==> config.mk <==
export PLATFORM = asap7
export DESIGN_NAME = seq_miter_cmp
export DESIGN_NICKNAME = d
export VERILOG_FILES = /design/src/rtl/seq_miter_cmp.sv
export SDC_FILE = /design/constraint.sdc
export NUM_CORES = 1
export LEC_CHECK = 0
export ABC_AREA = 0
export BUFFER_PORTS_ARGS = -buffer_cell BUFx4_ASAP7_75t_R
export CELL_PAD_IN_SITES_DETAIL_PLACEMENT = 0
export CELL_PAD_IN_SITES_GLOBAL_PLACEMENT = 1
export CORE_MARGIN = 1.2
export CORE_UTILIZATION = 38
export CORNER = TC
export DETAILED_ROUTE_END_ITERATION = 8
export PLACE_DENSITY_LB_ADDON = 0.1
export SYNTH_ARGS = -nofsm -noshare
export SYNTH_HDL_FRONTEND = slang
export SYNTH_SLANG_ARGS = --single-unit
==> constraint.sdc <==
# times in ps, capacitances in fF
create_clock -name clk -period 385 [get_ports clk]
set_clock_uncertainty 20 [all_clocks]
set_input_delay 38.5 -clock clk [delete_from_list [all_inputs] [get_ports clk]]
set_output_delay 38.5 -clock clk [all_outputs]
set_load 0.5 [all_outputs]
==> src/rtl/seq_miter_cmp.sv <==
// ---------------------------------------------------------------------------
// seq_miter_cmp
//
// Clocked, multi-channel gold/gate miter. CHANNELS pairs of WIDTH-bit vectors
// are sampled into a register stage, compared with don't-care masking in the
// next stage, and the verdict is committed into sticky per-channel failure
// flags, saturating sample/error counters and a first-mismatch record.
//
// Intended to sit beside gate-level partitions in simulation and emulation,
// where formal equivalence checks are unavailable.
//
// Parameters
//   WIDTH          bits per channel
//   CHANNELS       number of gold/gate pairs
//   CNT_W          width of sample_cnt, err_cnt and first_idx
//   SETTLE_CYCLES  valid samples skipped after start before checking (0 ok)
//   STOP_ON_FAIL   1 = freeze on first mismatch, 0 = keep checking
//
// Ports
//   clk, rst_n     clock, asynchronous active-low reset
//   start          pulse, arms the checker (accepted in IDLE and FAIL)
//   stop           pulse, SETTLE/CHECK -> IDLE, results held
//   clear          synchronous clear of results, state and pipeline
//   in_valid       gold/gate/gold_dc qualify this cycle
//   gold, gate     packed vectors, channel c at [c*WIDTH +: WIDTH]
//   gold_dc        1 = bit is don't-care
//   busy           state is SETTLE or CHECK
//   fail           OR of ch_fail
//   ch_fail        sticky per-channel mismatch
//   first_ch       channel of the first mismatch (lowest index on ties)
//   first_idx      sample index of the first mismatch
//   first_vld      first_ch / first_idx are valid
//   sample_cnt     compared samples, saturating
//   err_cnt        samples with at least one failing channel, saturating
// ---------------------------------------------------------------------------
module seq_miter_cmp #(
   parameter int WIDTH         = 1,
   parameter int CHANNELS      = 4,
   parameter int CNT_W         = 16,
   parameter int SETTLE_CYCLES = 2,
   parameter int STOP_ON_FAIL  = 1,
   localparam int CH_W         = (CHANNELS > 1) ? $clog2(CHANNELS) : 1
) (
   input  logic                        clk,
   input  logic                        rst_n,
   input  logic                        start,
   input  logic                        stop,
   input  logic                        clear,
   input  logic                        in_valid,
   input  logic [CHANNELS*WIDTH-1:0]   gold,
   input  logic [CHANNELS*WIDTH-1:0]   gate,
   input  logic [CHANNELS*WIDTH-1:0]   gold_dc,
   output logic                        busy,
   output logic                        fail,
   output logic [CHANNELS-1:0]         ch_fail,
   output logic [CH_W-1:0]             first_ch,
   output logic [CNT_W-1:0]            first_idx,
   output logic                        first_vld,
   output logic [CNT_W-1:0]            sample_cnt,
   output logic [CNT_W-1:0]            err_cnt
);

   localparam int VEC_W = CHANNELS * WIDTH;
   localparam int SET_W = (SETTLE_CYCLES > 1) ? $clog2(SETTLE_CYCLES + 1) : 1;

   localparam logic [CNT_W-1:0] CNT_MAX = '1;

   // Last settle count before entering CHECK. Unused when SETTLE_CYCLES=0,
   // since SETTLE is then never entered.
   localparam logic [SET_W-1:0] SETTLE_LAST = SET_W'(SETTLE_CYCLES - 1);

   localparam logic [1:0] ST_IDLE   = 2'd0;
   localparam logic [1:0] ST_SETTLE = 2'd1;
   localparam logic [1:0] ST_CHECK  = 2'd2;
   localparam logic [1:0] ST_FAIL   = 2'd3;

   // Where an accepted start lands.
   localparam logic [1:0] ST_ARMED  = (SETTLE_CYCLES == 0) ? ST_CHECK : ST_SETTLE;

   logic [1:0]       state;
   logic [SET_W-1:0] settle_cnt;

   // Stage 1: registered sample.
   logic             s1_vld;
   logic [VEC_W-1:0] s1_gold;
   logic [VEC_W-1:0] s1_gate;
   logic [VEC_W-1:0] s1_dc;

   // Stage 2: combinational verdict on the stage-1 sample.
   logic [CHANNELS-1:0] miss;
   logic                any_miss;
   logic [CH_W-1:0]     low_ch;

   logic capture;
   logic commit;
   logic accept_start;

   assign busy = (state == ST_SETTLE) || (state == ST_CHECK);
   assign fail = |ch_fail;

   // Samples are only taken while actively checking.
   assign capture = (state == ST_CHECK) && in_valid;

   // A sample already in stage 1 is committed even if stop has moved the
   // state to IDLE; only a frozen (FAIL) checker discards it.
   assign commit = s1_vld && (state != ST_FAIL);

   assign accept_start = start && ((state == ST_IDLE) || (state == ST_FAIL));

   // ------------------------------------------------------------------------
   // Control state
   // ------------------------------------------------------------------------
   // NOTE: sequential state is assigned with non-blocking (<=) so every
   // register samples the pre-edge values, independent of block ordering.
   always_ff @(posedge clk or negedge rst_n) begin
      if (!rst_n) begin
         state      <= ST_IDLE;
         settle_cnt <= '0;
      end else if (clear) begin
         state      <= ST_IDLE;
         settle_cnt <= '0;
      end else if (stop && busy) begin
         state      <= ST_IDLE;
      end else begin
         case (state)
            ST_IDLE, ST_FAIL: begin
               if (start) begin
                  state      <= ST_ARMED;
                  settle_cnt <= '0;
               end
            end
            ST_SETTLE: begin
               // Only valid cycles count towards settling.
               if (in_valid) begin
                  if (settle_cnt == SETTLE_LAST) begin
                     state <= ST_CHECK;
                  end else begin
                     settle_cnt <= settle_cnt + SET_W'(1);
                  end
               end
            end
            ST_CHECK: begin
               if (commit && any_miss && (STOP_ON_FAIL != 0)) begin
                  state <= ST_FAIL;
               end
            end
            default: state <= ST_IDLE;
         endcase
      end
   end

   // ------------------------------------------------------------------------
   // Stage 1
   // ------------------------------------------------------------------------
   always_ff @(posedge clk or negedge rst_n) begin
      if (!rst_n) begin
         s1_vld <= 1'b0;
      end else begin
         s1_vld <= capture && !clear;
      end
   end

   // NOTE: the sample data registers carry no reset; they are only ever
   // observed through s1_vld, which is reset, so stale contents are harmless.
   always_ff @(posedge clk) begin
      if (capture) begin
         s1_gold <= gold;
         s1_gate <= gate;
         s1_dc   <= gold_dc;
      end
   end

   // ------------------------------------------------------------------------
   // Stage 2: masked compare
   // ------------------------------------------------------------------------
   // NOTE: every variable written in a combinational block gets a default
   // first, so no path leaves it unassigned and no latch is inferred.
   always_comb begin
      miss = '0;
      for (int c = 0; c < CHANNELS; c++) begin
         miss[c] = |((s1_gold[c*WIDTH +: WIDTH] ^ s1_gate[c*WIDTH +: WIDTH])
                     & ~s1_dc[c*WIDTH +: WIDTH]);
      end
   end

   assign any_miss = |miss;

   // Lowest failing channel: scan downwards so the lowest index wins.
   always_comb begin
      low_ch = '0;
      for (int c = CHANNELS - 1; c >= 0; c--) begin
         if (miss[c]) begin
            low_ch = CH_W'(c);
         end
      end
   end

   // ------------------------------------------------------------------------
   // Results
   // ------------------------------------------------------------------------
   always_ff @(posedge clk or negedge rst_n) begin
      if (!rst_n) begin
         ch_fail    <= '0;
         first_ch   <= '0;
         first_idx  <= '0;
         first_vld  <= 1'b0;
         sample_cnt <= '0;
         err_cnt    <= '0;
      end else if (clear || accept_start) begin
         // Re-arming wipes the previous run; a commit on the same edge is
         // part of the old run and is dropped.
         ch_fail    <= '0;
         first_ch   <= '0;
         first_idx  <= '0;
         first_vld  <= 1'b0;
         sample_cnt <= '0;
         err_cnt    <= '0;
      end else if (commit) begin
         if (sample_cnt != CNT_MAX) begin
            sample_cnt <= sample_cnt + CNT_W'(1);
         end
         if (any_miss) begin
            if (err_cnt != CNT_MAX) begin
               err_cnt <= err_cnt + CNT_W'(1);
            end
            ch_fail <= ch_fail | miss;
            if (!first_vld) begin
               // Index is the count before this sample, already saturated.
               first_ch  <= low_ch;
               first_idx <= sample_cnt;
               first_vld <= 1'b1;
            end
         end
      end
   end

endmodule

==> impl_metrics.tcl <==
set metrics [dict create \
    status "complete, no violations" \
    cts_sinks 72 \
    grt_max_degree 50 \
    drt-pass1-iter-count 3 \
    ys.flop_type "DFFASRHQNx1" \
    wire_per_inst_um 1.81 \
    tightest_slew_ps 135 \
    post_cts_resized 0 \
    finalPower_uw 589 \
    synth-seq-cells 72 \
    fmax_mhz 2830 \
    worstPathRequired_ps 413 \
    end_kind "flop" \
    gp_congestion 0.536 \
    timing.rr.end "err_cnt[2]" \
    synth_top_cell_by_area "DFFASRHQNx1" \
    die_y_um 14.3 \
    layout_common_cells "BUFx4 (83), INVx1 (67), DFFASRHQNx1 (60), TIEHIx1 (60), BUFx2 (29)" \
    p_leak_uw 0.0575 \
    layout.nets 560 \
    critical_path_class "flop to flop" \
    core_area_um2 137 \
    drive_gt1_share_pct 36.0 \
    hold_class "input port to async pin" \
    htreeDepth 3 \
    netlist.area_leader.share_pct 42.3 \
    synth.distinct_cells 34 \
    slew_headroom_pct 57.7 \
    io_buffers 74 \
    arrival_ps 381 \
    fin_tns_setup_ps 0 \
    period_share_pct 91.7 \
    period_minus_slack_ps 353 \
    path_cells "OR5x1, NOR3x1, AO221x1, AND2x2, AO32x1" \
    totalWireLength_um 1140 \
    report.final.slew_viol_count 0 \
    reg2reg_slack_ps 32 \
    io_pins 75 \
    cts_made_buffers 9 \
    yosys_warnings 1 \
    final_common_cell "BUFx4" \
    clockBufferDepth 2 \
    grt_pass1_vias 3771 \
    drcViolationCount 0 \
    slowest_stage "OR5x1" \
    cts_root_buf "BUFx4" \
    p_per_area_mw_per_mm2 8380 \
    critPathLaunch "err_cnt[3]" \
    clkSlewWorstSetupHoldPaths_ps 22 \
    die_area_um2 205 \
    peakVddDrop_v 0.00231 \
    cp_top_family "simple AND/OR/NAND/NOR gates" \
    netlist_instances 376 \
    area_growth_pct 30.6 \
    antenna_left 0 \
    timing.rr.start "err_cnt[3]" \
    cts_tree "built" \
    cap_viol_max_count 0 \
    vias 4034 \
    setup_viol 0 \
    clock_latency_ps 63 \
    cp-start-kind "flop" \
    async_reset_ff_share_pct 83.3 \
    grt_pass1_wl_um 1850 \
    via_per_inst 6.37 \
    synth_area_per_cell_um2 0.143 \
    track_usage_pct 6.94 \
    row_count 43 \
    hold_violations 0 \
    die_w_um 14.3 \
    worst_path_largest_cell_delay_ps 78 \
    first_iter_violations 103 \
    grt_overflow 0 \
    cp_num_buf_inv 0 \
    dp.final_hpwl_um 832 \
    synth_area_leaders "DFFASRHQNx1 (42%), DFFHQNx1 (6.5%), INVx1 (5.4%), AO21x1 (4.6%), OA21x2 (4.4%)" \
    reg2regPathDepth 5 \
    crit_path_max_fanout 11 \
    initial_utilization_pct 39.2 \
    num_antenna_cells 0 \
    ys_seq_area_share_pct 48.8 \
    rsz0062_at_grt "no" \
    mappedNetlistArea_um2 53.8 \
]
==> Yosys cell counts, types with 6 or more instances <==
library cell / n
INVx1: 67
OR4x1: 7
NAND2x1: 6
AO21x1: 28
OR3x1: 12
AND2x2: 12
BUFx2: 16
AND3x1: 13
OR2x2: 9
NOR2x1: 25
AO22x1: 16
DFFASRHQNx1: 60
OA211x2: 14
DFFHQNx1: 12
OAI21x1: 10
OA21x2: 23
==> metal layers <==
| metal | part of all wire, % | up-vias | GRT usage, % | routed length [um] |
|---|---|---|---|---|
| M7 | 0 | - | 0 | 0 |
| M2 | 41 | 2218 | 14.9 | 466 |
| M6 | 0 | 0 | 0 | 0 |
| M3 | 48 | 200 | 13.6 | 550 |
| M5 | 3.8 | 0 | 2.74 | 43 |
| M1 | - | 1562 | - | - |
| M4 | 7.3 | 54 | 2.72 | 83 |
==> cells by family (layout without fill, tap and decap cells) <==
group                  Yosys count  after routing  synth area share, %
AO/OA/AOI/OAI                  111            111                 23.5
flip-flops                      72             72                 48.8
buffers and inverters           84            196                 7.88
XOR/XNOR                         7              7                 2.09
other                            1             60               0.0813
AND/OR/NAND/NOR                101            101                 17.7
==> stage by stage <==
step                      hold WS (ps)  instances  setup slack (ps)  cell area, um^2  util, %
final                             7.84        633              31.8             70.3     51.2
after global routing              4.21        633              20.3             70.3     51.2
after CTS                         4.69        633              33.2             70.3     51.2
after detailed placement          41.3        589              33.9             66.1     48.2
after global placement            41.0        589              37.6             66.1     48.2
after floorplan                  -2.66        435              28.5             56.4        -
==> final cells by class <==
type	instances	area, um^2
multi-input cells	219	23.3
well taps	86	2.51
flip-flops and latches	72	26.2
tie cells	60	2.62
fillers	752	67.0
repair buffers	113	10.6
clock buffers	16	2.13
inverters	67	2.93
==> registers in the layout, summed over array words and instances (netlist names) <==
name / count
s1_gold: 4
state: 2
s1_gate: 4
err_cnt: 16
s1_dc: 4
first_ch: 2
sample_cnt: 16
ch_fail: 4
first_vld: 1
first_idx: 16
settle_cnt: 2
s1_vld: 1
==> what timing repair did <==
action	4_1_cts	5_1_grt
hold buffers	28	0
hold endpoints to repair	73	0
setup buffers	0	0
==> tightest hold or removal path, cell delays in order <==
cell and delay, ps:
BUFx2 13, BUFx2 16, BUFx4 57
==> how the worst max path moves through the flow <==
stage	to	slack (ps)	depth (start not counted)
floorplan	sample_cnt[12]	29	6
global placement	err_cnt[2]	38	5
detailed placement	err_cnt[2]	34	5
CTS	err_cnt[11]	33	5
global route	err_cnt[2]	20	5
finish	err_cnt[2]	32	5
==> power breakdown <==
part	switching [uW]	internal [uW]	total, uW
Combinational	109	98.1	207
Sequential	23.6	180	204
Clock	75.9	103	179
Total	208	381	589
(Power assumes the default switching activity.)
